==> src/rtl/bus_sync_hs_rx.sv <==
// bus_sync_hs_rx: receive side of a 4-phase req/ack CDC bus handshake.
// Synchronizes req and data, waits for a stable word, then delivers it on a valid/ready port.
module bus_sync_hs_rx #(
  parameter int DATAWTH   = 8,
  parameter int NUMSTGS   = 2,
  parameter int STABLECNT = 2
) (
  input  logic               clk,
  input  logic               rst,
  input  logic               req_async,
  input  logic [DATAWTH-1:0] data_async,
  output logic               ack,
  output logic               out_valid,
  input  logic               out_ready,
  output logic [DATAWTH-1:0] out_data,
  output logic               busy,
  output logic               err
);
  localparam int CW = $clog2(STABLECNT + 1);
  typedef enum logic [1:0] {IDLE, STABLE, HOLD, ACK} state_t;
  state_t state, state_nxt;
  logic [NUMSTGS-1:0] req_sync, fill;
  logic [NUMSTGS-1:0][DATAWTH-1:0] data_sync;
  logic [DATAWTH-1:0] data_s, data_q, out_data_nxt;
  logic [CW-1:0] cnt, cnt_nxt;
  logic req_s, req_d, eq, seen_low, seen_low_nxt, ack_nxt, valid_nxt, err_nxt;
  assign req_s  = req_sync[NUMSTGS-1];
  assign data_s = data_sync[NUMSTGS-1];
  assign eq     = data_s == data_q;
  assign busy   = state != IDLE;
  // fill marks when the req synchronizer holds real samples, so reset-cleared zeros
  // are never mistaken for the source lowering req
  always_ff @(posedge clk or posedge rst) begin
    if (rst) begin
      state     <= IDLE;
      req_sync  <= '0;
      fill      <= '0;
      data_sync <= '0;
      data_q    <= '0;
      req_d     <= 1'b0;
      cnt       <= '0;
      seen_low  <= 1'b0;
      ack       <= 1'b0;
      out_valid <= 1'b0;
      out_data  <= '0;
      err       <= 1'b0;
    end else begin
      state     <= state_nxt;
      req_sync  <= {req_sync[NUMSTGS-2:0], req_async};
      fill      <= {fill[NUMSTGS-2:0], 1'b1};
      data_sync <= {data_sync[NUMSTGS-2:0], data_async};
      data_q    <= data_s;
      req_d     <= req_s;
      cnt       <= cnt_nxt;
      seen_low  <= seen_low_nxt;
      ack       <= ack_nxt;
      out_valid <= valid_nxt;
      out_data  <= out_data_nxt;
      err       <= err_nxt;
    end
  end
  always_comb begin
    state_nxt    = state;
    cnt_nxt      = !eq ? CW'(1) : (cnt == CW'(STABLECNT) ? cnt : cnt + CW'(1));
    seen_low_nxt = seen_low | (fill[NUMSTGS-1] & ~req_s);
    ack_nxt      = ack;
    valid_nxt    = out_valid;
    out_data_nxt = out_data;
    err_nxt      = 1'b0;
    case (state)
      IDLE: if (req_s && seen_low) begin
        state_nxt    = STABLE;
        cnt_nxt      = CW'(1);
        seen_low_nxt = 1'b0;
      end
      STABLE: if (!req_s) begin
        state_nxt = IDLE;
        err_nxt   = 1'b1;
      end else if (cnt == CW'(STABLECNT) && eq) begin
        out_data_nxt = data_s;
        valid_nxt    = 1'b1;
        state_nxt    = HOLD;
      end
      HOLD: begin
        err_nxt = req_d & ~req_s;
        if (out_valid && out_ready) begin
          valid_nxt = 1'b0;
          ack_nxt   = 1'b1;
          state_nxt = ACK;
        end
      end
      ACK: if (!req_s) begin
        ack_nxt   = 1'b0;
        state_nxt = IDLE;
      end
      default: state_nxt = IDLE;
    endcase
  end
endmodule

==> config.mk <==
export PLATFORM = ihp-sg13g2
export DESIGN_NAME = bus_sync_hs_rx
export DESIGN_NICKNAME = d
export VERILOG_FILES = /design/src/rtl/bus_sync_hs_rx.sv
export SDC_FILE = /design/constraint.sdc
export NUM_CORES = 1
export LEC_CHECK = 0
export ABC_AREA = 1
export BUFFER_PORTS_ARGS = -buffer_cell sg13g2_buf_2
export CORE_MARGIN = 35
export CORE_UTILIZATION = 55
export CTS_CLUSTER_DIAMETER = 60
export DETAILED_ROUTE_END_ITERATION = 12
export PLACE_DENSITY_LB_ADDON = 0.15
export SETUP_SLACK_MARGIN = 0.15
export SLEW_MARGIN = 5
export SYNTH_ARGS = -nofsm -noshare
export SYNTH_HDL_FRONTEND = slang
export SYNTH_SLANG_ARGS = --single-unit
==> constraint.sdc <==
create_clock -name clk -period 1.7 [get_ports clk]
set_input_delay 0.17 -clock clk [delete_from_list [all_inputs] [get_ports clk]]
set_output_delay 0.17 -clock clk [all_outputs]
set_load 0.03 [all_outputs]
==> metrics.md, run 1 <==
| Metric | Value |
|---|---|
| Status | finished, final reports clean |
| Reg2reg end | out_data[3] |
| Diodes inserted | 0 |
| Hold path start | data_async[1] |
| Crit share post-route | 75.3% |
| Core Region | 4960 um2 |
| Crit-path max FO | 7 |
| Final Hold Viols | 0 |
| Die Y | 143 um |
| Finished Cell Area | 3290 um2 |
| Register-to-Register Setup Slack | 0.42 ns |
| Commonest non-fill, non-tap cells in the layout | dfrbpq_1 (45), buf_2 (24), inv_1 (20), nand2_1 (18), o21ai_1 (12) |
| Drt wl/cell | 24.2 um |
| Largest area contributor in the netlist | dfrbpq_1 |
| TritonCTS buffer count | 9 |
| Fin nets | 178 |
| Gate Count Post-Synth | 126 |
| Clock sinks | 45 |
| Maximum VDD drop | 3.59 mV |
| Clock latency on the worst-skew pair | approximately 0.22 ns |
| Total Wirelength | around 4000 um |
| Number of fill cells in the layout | 229 |
| IO buf count | 23 |
| Avg Cell Area, Syn | 23.3 um2 |
| Share of layout cells above drive strength 1 | between 20 and 25% |
| Die Width | 143 um |
| Post-CTS Setup Inserts | 0 |
| Row count | 18 |
| Sw power | 0.398 mW |
| Post-synthesis sequential area ratio | 75.2% |
| Setup TNS | 0 ns |
| Register area | 2200 um2 |
| Hold-fix buffers, CTS | 0 |
| Area of placed instances | between 3000 and 4000 um2 |
| # resized after CTS | 0 |
| Setup CP Type | reg2reg |
| Clock share of power | 18.6% |
| Die Area | 20,500 um2 |
| Switch share | 18.1% |
| Top post-synthesis cells by area | dfrbpq_1 (75%), nand2_1 (4.5%), xnor2_1 (4.0%) |
| Yosys reg bits | 45 |
| Final Skew | roughly 0.0045 ns |
| Post-DRT Antenna Nets | 0 |
| Syn_nets | 138 |
| Pwr dens | around 670 nW/um2 |
| Register share of total power | 70.9% |
| Hold endpoint | data_sync[1] |
| Commonest non-fill, non-tap cell in the layout | dfrbpq_1 |
| Max-fanout violation count | 0 |
| Synth unique cells | 18 |
| RSZ-0062 raised after global routing | false |
| Synth warn | 1 |
| Crit path time final | between 1 and 1.5 ns |
| Leakage power | 124 nW |
| Tightest Hold Check Type | in2reg |
| CTS tree | done |
| Clock Tree Buf Depth | 2 |
| DR vias/cell | approximately 5.7 |
| I/O pins | 24 |
| GRT overflow | 0 |
| Synth-to-layout area growth | 12.1% |
| First-pass GRT wire length | 6180 um |
| Slew of the pin with the lowest slew margin | between 0.3 and 0.4 ns |
| Critical path data arrival time | 1.36 ns |
| Startpoint types | register |
| Initial Util | 59.1% |
| N_taps | 0 |
| Levels on crit path | 6 |
| Setup violators final | 0 |
| DRT iter0 DRCs | 58 |
| Fmax | a little under 800 MHz |
| Internal Pwr Total | 1.81 mW |
| WP data required | 1.78 ns |
| Vias in the first global route | 949 |
| Crit path cell chain | inv_4, nand2_1, nor2_1, nand4_1, buf_1, o21ai_1 |
| Detailed Place HPWL | 3140 um |
| CP max stage delay | 0.33 ns |
| Post-Syn Area | a little under 3000 um2 |
| Clock transition at path regs | 0.04 ns |
| Clock Tree Root | buf_4 |
| GRT Total Usage | 2.87% |
| Worst slew margin | 87.0% |
| Drt first pass iters | 4 |
| Max-slew violation count | 0 |
| Routability Congestion | 0.499 |
| H-Tree Depth | 3 |
| Largest net degree at the start of global routing | 9 |
| CP delay by family, top | simple AND/OR/NAND/NOR gates |
| Share of Yosys cell area claimed by the top area cell type | 75.2% |
| Initial antenna violation count | 0 |
| Via count | 945 |
| Max Cap Viol | 0 |
| Crit path buffers/inverters | 2 |
| Worst r2r src | state[1] |
| # DRC | 0 |
| Setup crit end kind | register |
| Multi-input logic area | around 560 um2 |
| R2R cell count | 6 |
| Crit-path slowest cell | nand4_1 |
| Hold path depth | 1 |
| Combinational Power Share | a little over a tenth |
stage by stage:
stage	util, %	hold WS, ns	power [mW]	cells	worst slack (ns)
floorplan	-	0.184	1.73	126	0.537
global placement	63.3	0.184	1.80	155	0.552
detailed placement	63.3	0.184	1.81	155	0.474
CTS	66.2	0.0238	2.22	167	0.439
global route	66.2	0.00681	2.29	167	0.294
finish	66.2	0.0320	2.20	167	0.420
worst register-to-register path, stage delays in order, from the launching register on:
cell,delay (ns)
dfrbpq_1,0.24
inv_4,0.04
nand2_1,0.07
nor2_1,0.13
nand4_1,0.33
buf_1,0.21
o21ai_1,0.12
cell usage after synthesis:
cell type and n:
nor2_2 2, inv_4 1, nand2_1 18, inv_1 17, a21o_1 1, xnor2_1 8
nor2_1 6, nand3_1 4, tiehi 1, a21oi_1 4, buf_4 1, o21ai_1 12
buf_16 1, dfrbpq_1 45, nor3_1 1, nand2b_1 1, nand4_1 2, a22oi_1 1
metal layers:
| layer | vias up | wire [um] | share of wire (%) | global-route usage [%] |
|---|---|---|---|---|
| Metal1 | 514 | - | - | - |
| Metal2 | 417 | 2070 | 51 | 6.59 |
| Metal3 | 14 | 1930 | 48 | 5.05 |
| Metal4 | 0 | 47 | 1.2 | 0 |
| Metal5 | - | 0 | 0 | 0 |
registers in the layout, summed over array words and instances, names as in the netlist, 2 cells and up:
register / cells
data_q: 8
data_s: 8
data_sync: 8
out_data: 8
cnt: 2
fill: 2
req_sync: 2
state: 2
power groups by stage:
stage          clock, mW  combinational (mW)  sequential (mW)
6_report           0.409               0.233             1.56
5_1_grt            0.462               0.261             1.57
3_5_place_dp           0               0.236             1.58
3_3_place_gp           0               0.227             1.57
4_1_cts            0.424               0.237             1.56
2_1_floorplan          0               0.139             1.59
kinds of logic (layout without fill, tap and decap cells):
| kind of cell | count (synthesis) | after routing | synth area share (%) |
|---|---|---|---|
| xor+xnor | 8 | 8 | 3.96 |
| flops | 45 | 45 | 75.2 |
| other cells | 1 | 1 | 0.248 |
| simple gates | 34 | 34 | 9.28 |
| compound gates | 18 | 18 | 5.75 |
| buf+inv | 20 | 61 | 5.57 |
final cells by class:
cell class | count | area share (%)
repair buffers | 31 | 8.17
clock inverters | 3 | 0.497
clock buffers | 9 | 3.97
flip-flops and latches | 45 | 67.1
tie cells | 1 | 0.221
inverters | 18 | 3.15
multi-input cells | 60 | 16.9
worst max path at each step:
stage               from           to
2_1_floorplan        rst          ack
3_3_place_gp   data_s[2]  out_data[3]
3_5_place_dp    state[1]  out_data[3]
4_1_cts         state[1]  out_data[3]
5_1_grt         state[1]  out_data[3]
6_report        state[1]  out_data[3]
Note: power is estimated with default switching activity, not from simulation.
==> inputs of run 2 (changes only) <==
--- a/config.mk
+++ b/config.mk
@@ -8,7 +8,7 @@
 export ABC_AREA = 1
 export BUFFER_PORTS_ARGS = -buffer_cell sg13g2_buf_2
 export CORE_MARGIN = 35
-export CORE_UTILIZATION = 55
+export CORE_UTILIZATION = 49
 export CTS_CLUSTER_DIAMETER = 60
 export DETAILED_ROUTE_END_ITERATION = 12
 export PLACE_DENSITY_LB_ADDON = 0.15
==> constraint.sdc (replaced) <==
create_clock -name clk -period 1.1 [get_ports clk]
set_input_delay 0.11 -clock clk [delete_from_list [all_inputs] [get_ports clk]]
set_output_delay 0.11 -clock clk [all_outputs]
set_load 0.03 [all_outputs]
==> metrics.md, run 2 (same netlist as run 1, synthesis figures left out) <==
| Metric | Value |
|---|---|
| Status | finished, final reports clean |
| Setup crit end kind | register |
| Leakage power | 147 nW (+18%) |
| Clock latency on the worst-skew pair | 0.22 ns (about the same) |
| Number of fill cells in the layout | 273 (+19%) |
| Die Width | 147 um (+3.0%) |
| CTS tree | done |
| Max Cap Viol | 0 (unchanged) |
| Register area | 2220 um2 (+0.82%) |
| Max-fanout violation count | 0 (unchanged) |
| Clock transition at path regs | 0.05 ns (about the same) |
| Initial Util | 52.8% (-6.2 points) |
| Metal3 WL post-DR | 1950 um (+1.1%) |
| Internal Pwr Total | 2.85 mW (+58%) |
| Worst r2r src | state[0] |
| Crit-path max FO | 6 (-1) |
| WP data required | 1.19 ns (-0.59 ns) |
| Register share of total power | 69.0% (-1.9 points) |
| Setup violators final | 0 (unchanged) |
| Worst slew margin | 92.8% (+5.8 points) |
| Via count | 996 (+5.4%) |
| Register-to-Register Setup Slack | 0.15 ns (-0.27 ns) |
| Post-DRT Antenna Nets | 0 (unchanged) |
| Clock Tree Root | buf_4 |
| Initial antenna violation count | 0 (unchanged) |
| Routability Congestion | 0.484 (-3.0%) |
| Largest net degree at the start of global routing | 9 (unchanged) |
| H-Tree Depth | 3 (unchanged) |
| Clock Tree Buf Depth | 2 (unchanged) |
| IO buf count | 23 (unchanged) |
| Die Area | 21,700 um2 (+6.2%) |
| Startpoint types | register |
| Synth-to-layout area growth | 22.0% |
| Critical path data arrival time | 1.04 ns (-0.32 ns) |
| Setup TNS | 0 ns (unchanged) |
| Total Wirelength | 4290 um (+6.1%) |
| Drt wl/cell | 23.0 um (-5.3%) |
| I/O pins | 24 (unchanged) |
| Diodes inserted | 0 (unchanged) |
| GRT Total Usage | 2.71% (-0.16 points) |
| Combinational Power Share | 12.5% (+1.9 points) |
| Slew of the pin with the lowest slew margin | 0.180 ns (-0.145 ns) |
| TritonCTS buffer count | 9 (unchanged) |
| Switch share | 18.7% (+0.67 points) |
| Metal4 wire len | 28 um (-40%) |
| Pwr dens | 979 nW/um2 (+46%) |
| Row count | 19 (+1) |
| GRT overflow | 0 (unchanged) |
| Drt first pass iters | 4 (unchanged) |
| Detailed Place HPWL | 3030 um (-3.6%) |
| Crit share post-route | 86.7% (+11 points) |
| Final Core Density | 64.5% (-1.8 points) |
| Reg2reg end | out_data[7] |
| Sw power | 0.657 mW (+65%) |
| Maximum VDD drop | 6.07 mV (+69%) |
| First-pass GRT wire length | 6350 um (+2.7%) |
| Die Y | 147 um (+3.0%) |
| Top Layer Used | Metal4 |
| Clock share of power | 18.5% (about the same) |
| Worst Setup SP | state[0] |
| Pre-CTS setup slack | 0.0849 ns (-0.389 ns) |
| Final Skew | 0.00644 ns (+0.00194 ns) |
| DRT iter0 DRCs | 77 (+33%) |
| Max-slew violation count | 0 (unchanged) |
| Share of layout cells above drive strength 1 | 30.5% (+8.9 points) |
| Final setup margin | 0.146 ns (-0.274 ns) |
| Vias in the first global route | 1,014 (+6.8%) |
| Setup CP Type | reg2reg |
| Wl on Metal2 | 2320 um (+12%) |
| Final Hold Viols | 0 (unchanged) |
| R2R cell count | 5 (-1) |
| # DRC | 0 (unchanged) |
| RSZ-0062 raised after global routing | true |
| Commonest non-fill, non-tap cell in the layout | dfrbpq_1 |
| Commonest non-fill, non-tap cells in the layout | dfrbpq_1 (35), buf_2 (28), inv_1 (19), nand2_1 (16), buf_1 (13) |
| Multi-input logic area | 577 um2 (+3.6%) |
| Crit path time final | 0.954 ns (-0.326 ns) |
| Crit path capture | out_data[7] |
| Tightest Hold Check Type | in2async |
| DR vias/cell | 5.33 (-5.9%) |
| Clock sinks | 45 (unchanged) |
| N_taps | 0 (unchanged) |
| Fin nets | 198 (+11%) |
| Core Region | 5550 um2 (+12%) |
| Fmax | 1050 MHz (+34%) |
[run 2: changes by cell type in the layout (fill, tap and decap cells not counted), moves of 2 or more]
cell / change
nand2_2: +2
nor2_2: +2
nor2_1: -2
dfrbpq_1: -10
buf_1: +6
dfrbpq_2: +10
nand2_1: -2
buf_2: +4
dlygate4sd3_1: +9
[run 2: layout make-up]
class                   count  share of cell area (%)
clock inverters             3                   0.456
tie cells                   1                   0.203
flip-flops and latches     45                    62.1
repair buffers             51                    14.5
clock buffers               9                    3.65
multi-input cells          60                    16.1
inverters                  18                    2.94
[run 2: worst max-delay path, cell delays in order, from the launching register on]
cell and delay, ns:
dfrbpq_1 0.24, nand2_2 0.09, nor2_2 0.09, nand4_1 0.17
buf_2 0.15, o21ai_1 0.09
[run 2: what timing repair did]
item,in CTS,in global routing
hold buffers,9,0
hold endpoints to repair,9,0
resized for setup,11,7
endpoints found under the setup margin,9,13
pin swaps,7,8
setup buffers,4,3
[run 2: routing by layer]
layer / track usage (%) / vias up
Metal2: 6.37 / 436
Metal1: - / 553
Metal5: 0 / -
Metal4: 0 / 0
Metal3: 4.64 / 7
[run 2: worst min path at each step]
stage                     slack (ns)           from           end  depth (start not counted)
after floorplan                 0.14  data_async[0]  data_sync[0]                          0
after global placement          0.18   data_sync[2]     data_s[2]                          0
after detailed placement        0.18    req_sync[0]   req_sync[1]                          0
after CTS                       0.15            rst         req_d                          2
after global routing            0.14            rst         req_d                          2
final                           0.15            rst         req_d                          2
[run 2: power by group through the flow]
stage	clock network, mW	registers (mW)	logic [mW]
6_report	0.650	2.42	0.438
5_1_grt	0.723	2.42	0.489
4_1_cts	0.670	2.41	0.417
3_5_place_dp	0	2.43	0.388
3_3_place_gp	0	2.42	0.381
2_1_floorplan	0	2.46	0.216
[run 2: through the flow]
step / hold WS (ns) / area [um2] / cells / total power [mW]
CTS: 0.146 / 3530 / 184 / 3.49
finish: 0.151 / 3580 / 187 / 3.50
detailed placement: 0.184 / 3190 / 159 / 2.82
floorplan: 0.142 / 2930 / 126 / 2.68
global placement: 0.184 / 3190 / 159 / 2.80
global route: 0.142 / 3580 / 187 / 3.64
==> inputs of run 3 (changes only) <==
==> constraint.sdc (replaced) <==
create_clock -name clk -period 1.1 [get_ports clk]
set_input_delay 0.33 -clock clk [delete_from_list [all_inputs] [get_ports clk]]
set_output_delay 0.33 -clock clk [all_outputs]
set_load 0.03 [all_outputs]
==> metrics.md, run 3 (same netlist as run 1, synthesis figures left out) <==
| Metric | Value |
|---|---|
| Fin nets | 191 (-3.5%) |
| DR vias/cell | 5.28 (-0.80%) |
| Startpoint types | register |
| Maximum VDD drop | 7.02 mV (+16%) |
| Post-DRT Antenna Nets | 0 (unchanged) |
| Crit path cell chain | buf_8, nor2_2, inv_2, buf_8 |
| Final Core Density | 62.6% (-1.9 points) |
| Commonest non-fill, non-tap cells in the layout | dfrbpq_1 (34), buf_2 (25), inv_1 (18), nand2_1 (16), buf_1 (15) |
| Drt wl/cell | 23.5 um (+2.4%) |
| Core Region | 5550 um2 (unchanged) |
| Crit-path slowest cell | dfrbpq_2 |
| Setup crit end kind | output pin |
| CTS tree | done |
| TritonCTS buffer count | 9 (unchanged) |
| Clock transition at path regs | 0.04 ns (about the same) |
| H-Tree Depth | 3 (unchanged) |
| Cell mode on critical path | buf_8 |
| Final Skew | 0.00506 ns (-0.00138 ns) |
| Pre-CTS setup slack | 0.0135 ns (-0.0714 ns) |
| Share of layout cells above drive strength 1 | 32.8% (+2.3 points) |
| CP max stage delay | 0.21 ns (-0.03 ns) |
| Clock Tree Buf Depth | 2 (unchanged) |
| Routability Congestion | 0.486 (+0.37%) |
| Metal3 WL post-DR | 1770 um (-9.2%) |
| Synth-to-layout area growth | 18.4% |
| Pwr dens | 1020 nW/um2 (+4.5%) |
| Final Total Pwr | 3.55 mW (+1.4%) |
| Status | finished, final reports clean |
| I/O pins | 24 (unchanged) |
| Setup violators final | 0 (unchanged) |
| Metal4 wire len | 26 um (-7.1%) |
| Initial Util | 52.8% (unchanged) |
| WP data required | 0.77 ns (-0.42 ns) |
| Max-slew violation count | 0 (unchanged) |
| N_taps | 0 (unchanged) |
| Fmax | 966 MHz (-7.9%) |
| Clock latency on the worst-skew pair | 0.23 ns (about the same) |
| Crit path buffers/inverters | 3 (+2) |
| GRT Total Usage | 2.83% (+0.12 points) |
| Wl on Metal2 | 2440 um (+5.2%) |
| # DRC | 0 (unchanged) |
| Commonest non-fill, non-tap cell in the layout | dfrbpq_1 |
| GRT overflow | 0 (unchanged) |
| Max Cap Viol | 0 (unchanged) |
| Die Y | 147 um (unchanged) |
| Row count | 19 (unchanged) |
| Detailed Place HPWL | 3160 um (+4.1%) |
| Die Area | 21,700 um2 (unchanged) |
| Worst slew margin | 90.3% (-2.5 points) |
| Die Width | 147 um (unchanged) |
| CP delay by family, top | flip-flops |
| Final setup margin | 0.0644 ns (-0.0815 ns) |
| Final std cells w/o fill | 180 (-3.7%) |
| Top Layer Used | Metal4 |
| Max-fanout violation count | 0 (unchanged) |
| Crit path time final | 1.04 ns (+0.0815 ns) |
| Dpl cells | 160 (+0.63%) |
| Crit-path max FO | 2 (-4) |
| Largest net degree at the start of global routing | 9 (unchanged) |
| Final Hold Viols | 0 (unchanged) |
| Diodes inserted | 0 (unchanged) |
| Via count | 951 (-4.5%) |
| Leakage power | 151 nW (+2.6%) |
| First-pass GRT wire length | 6410 um (+0.91%) |
| Total Wirelength | 4230 um (-1.4%) |
| Critical path data arrival time | 0.71 ns (-0.33 ns) |
| Clock Tree Root | buf_4 |
| Crit share post-route | 94.1% (+7.4 points) |
| RSZ-0062 raised after global routing | true |
| Tightest Hold Check Type | in2reg |
| DRT iter0 DRCs | 56 (-27%) |
| Clock sinks | 45 (unchanged) |
| Setup TNS | 0 ns (unchanged) |
| IO buf count | 23 (unchanged) |
| Initial antenna violation count | 0 (unchanged) |
| Setup CP Type | reg2out |
| Slew of the pin with the lowest slew margin | 0.244 ns (+0.0633 ns) |
| Vias in the first global route | 975 (-3.8%) |
| Drt first pass iters | 4 (unchanged) |
-- run 3: final cells by class --
| type | count | area, um2 |
|---|---|---|
| inverter | 18 | 107 |
| tie | 1 | 7.26 |
| timing repair buffer | 44 | 412 |
| multi-input combinational | 60 | 575 |
| clock inverter | 3 | 16.3 |
| clock buffer | 9 | 131 |
| fill | 282 | 2080 |
| sequential | 45 | 2220 |
-- run 3: per-stage QoR --
| stage | hold WS (ns) | instance area, um2 |
|---|---|---|
| final | 0.187 | 3470 |
| after global routing | 0.161 | 3470 |
| after CTS | 0.175 | 3440 |
| after detailed placement | 0.184 | 3180 |
| after global placement | 0.184 | 3180 |
| after floorplan | 0.184 | 2930 |
-- run 3: final timing paths --
| kind | slack (ns) | cells past startpoint | to | from |
|---|---|---|---|---|
| worst max-delay path | 0.06 | 4 | busy | state[1] |
| worst min-delay path | 0.19 | 1 | data_sync[1] | data_async[1] |
| worst max register to register | 0.10 | 6 | out_data[7] | data_s[4] |
| worst min register to register | 0.20 | 0 | data_s[7] | data_sync[7] |
| max in group asynchronous | 0.43 | 3 | out_data[6] | rst |
| min in group asynchronous | 0.36 | 2 | data_q[5] | rst |
-- run 3: what timing repair did --
item	CTS	global route
resized for setup	19	7
setup buffers	6	2
endpoints found under the setup margin	10	13
hold buffers	0	0
pin swaps	8	9
-- run 3: metal layers --
layer   up-vias  global-route usage [%]
Metal1      539                       -
Metal2      404                    7.08
Metal3        8                    4.51
Metal4        0                       0
Metal5        -                       0
-- run 3: power by group --
group          internal [mW]  switching [mW]
logic                  0.222           0.268
registers               2.37          0.0594
clock network          0.308           0.330
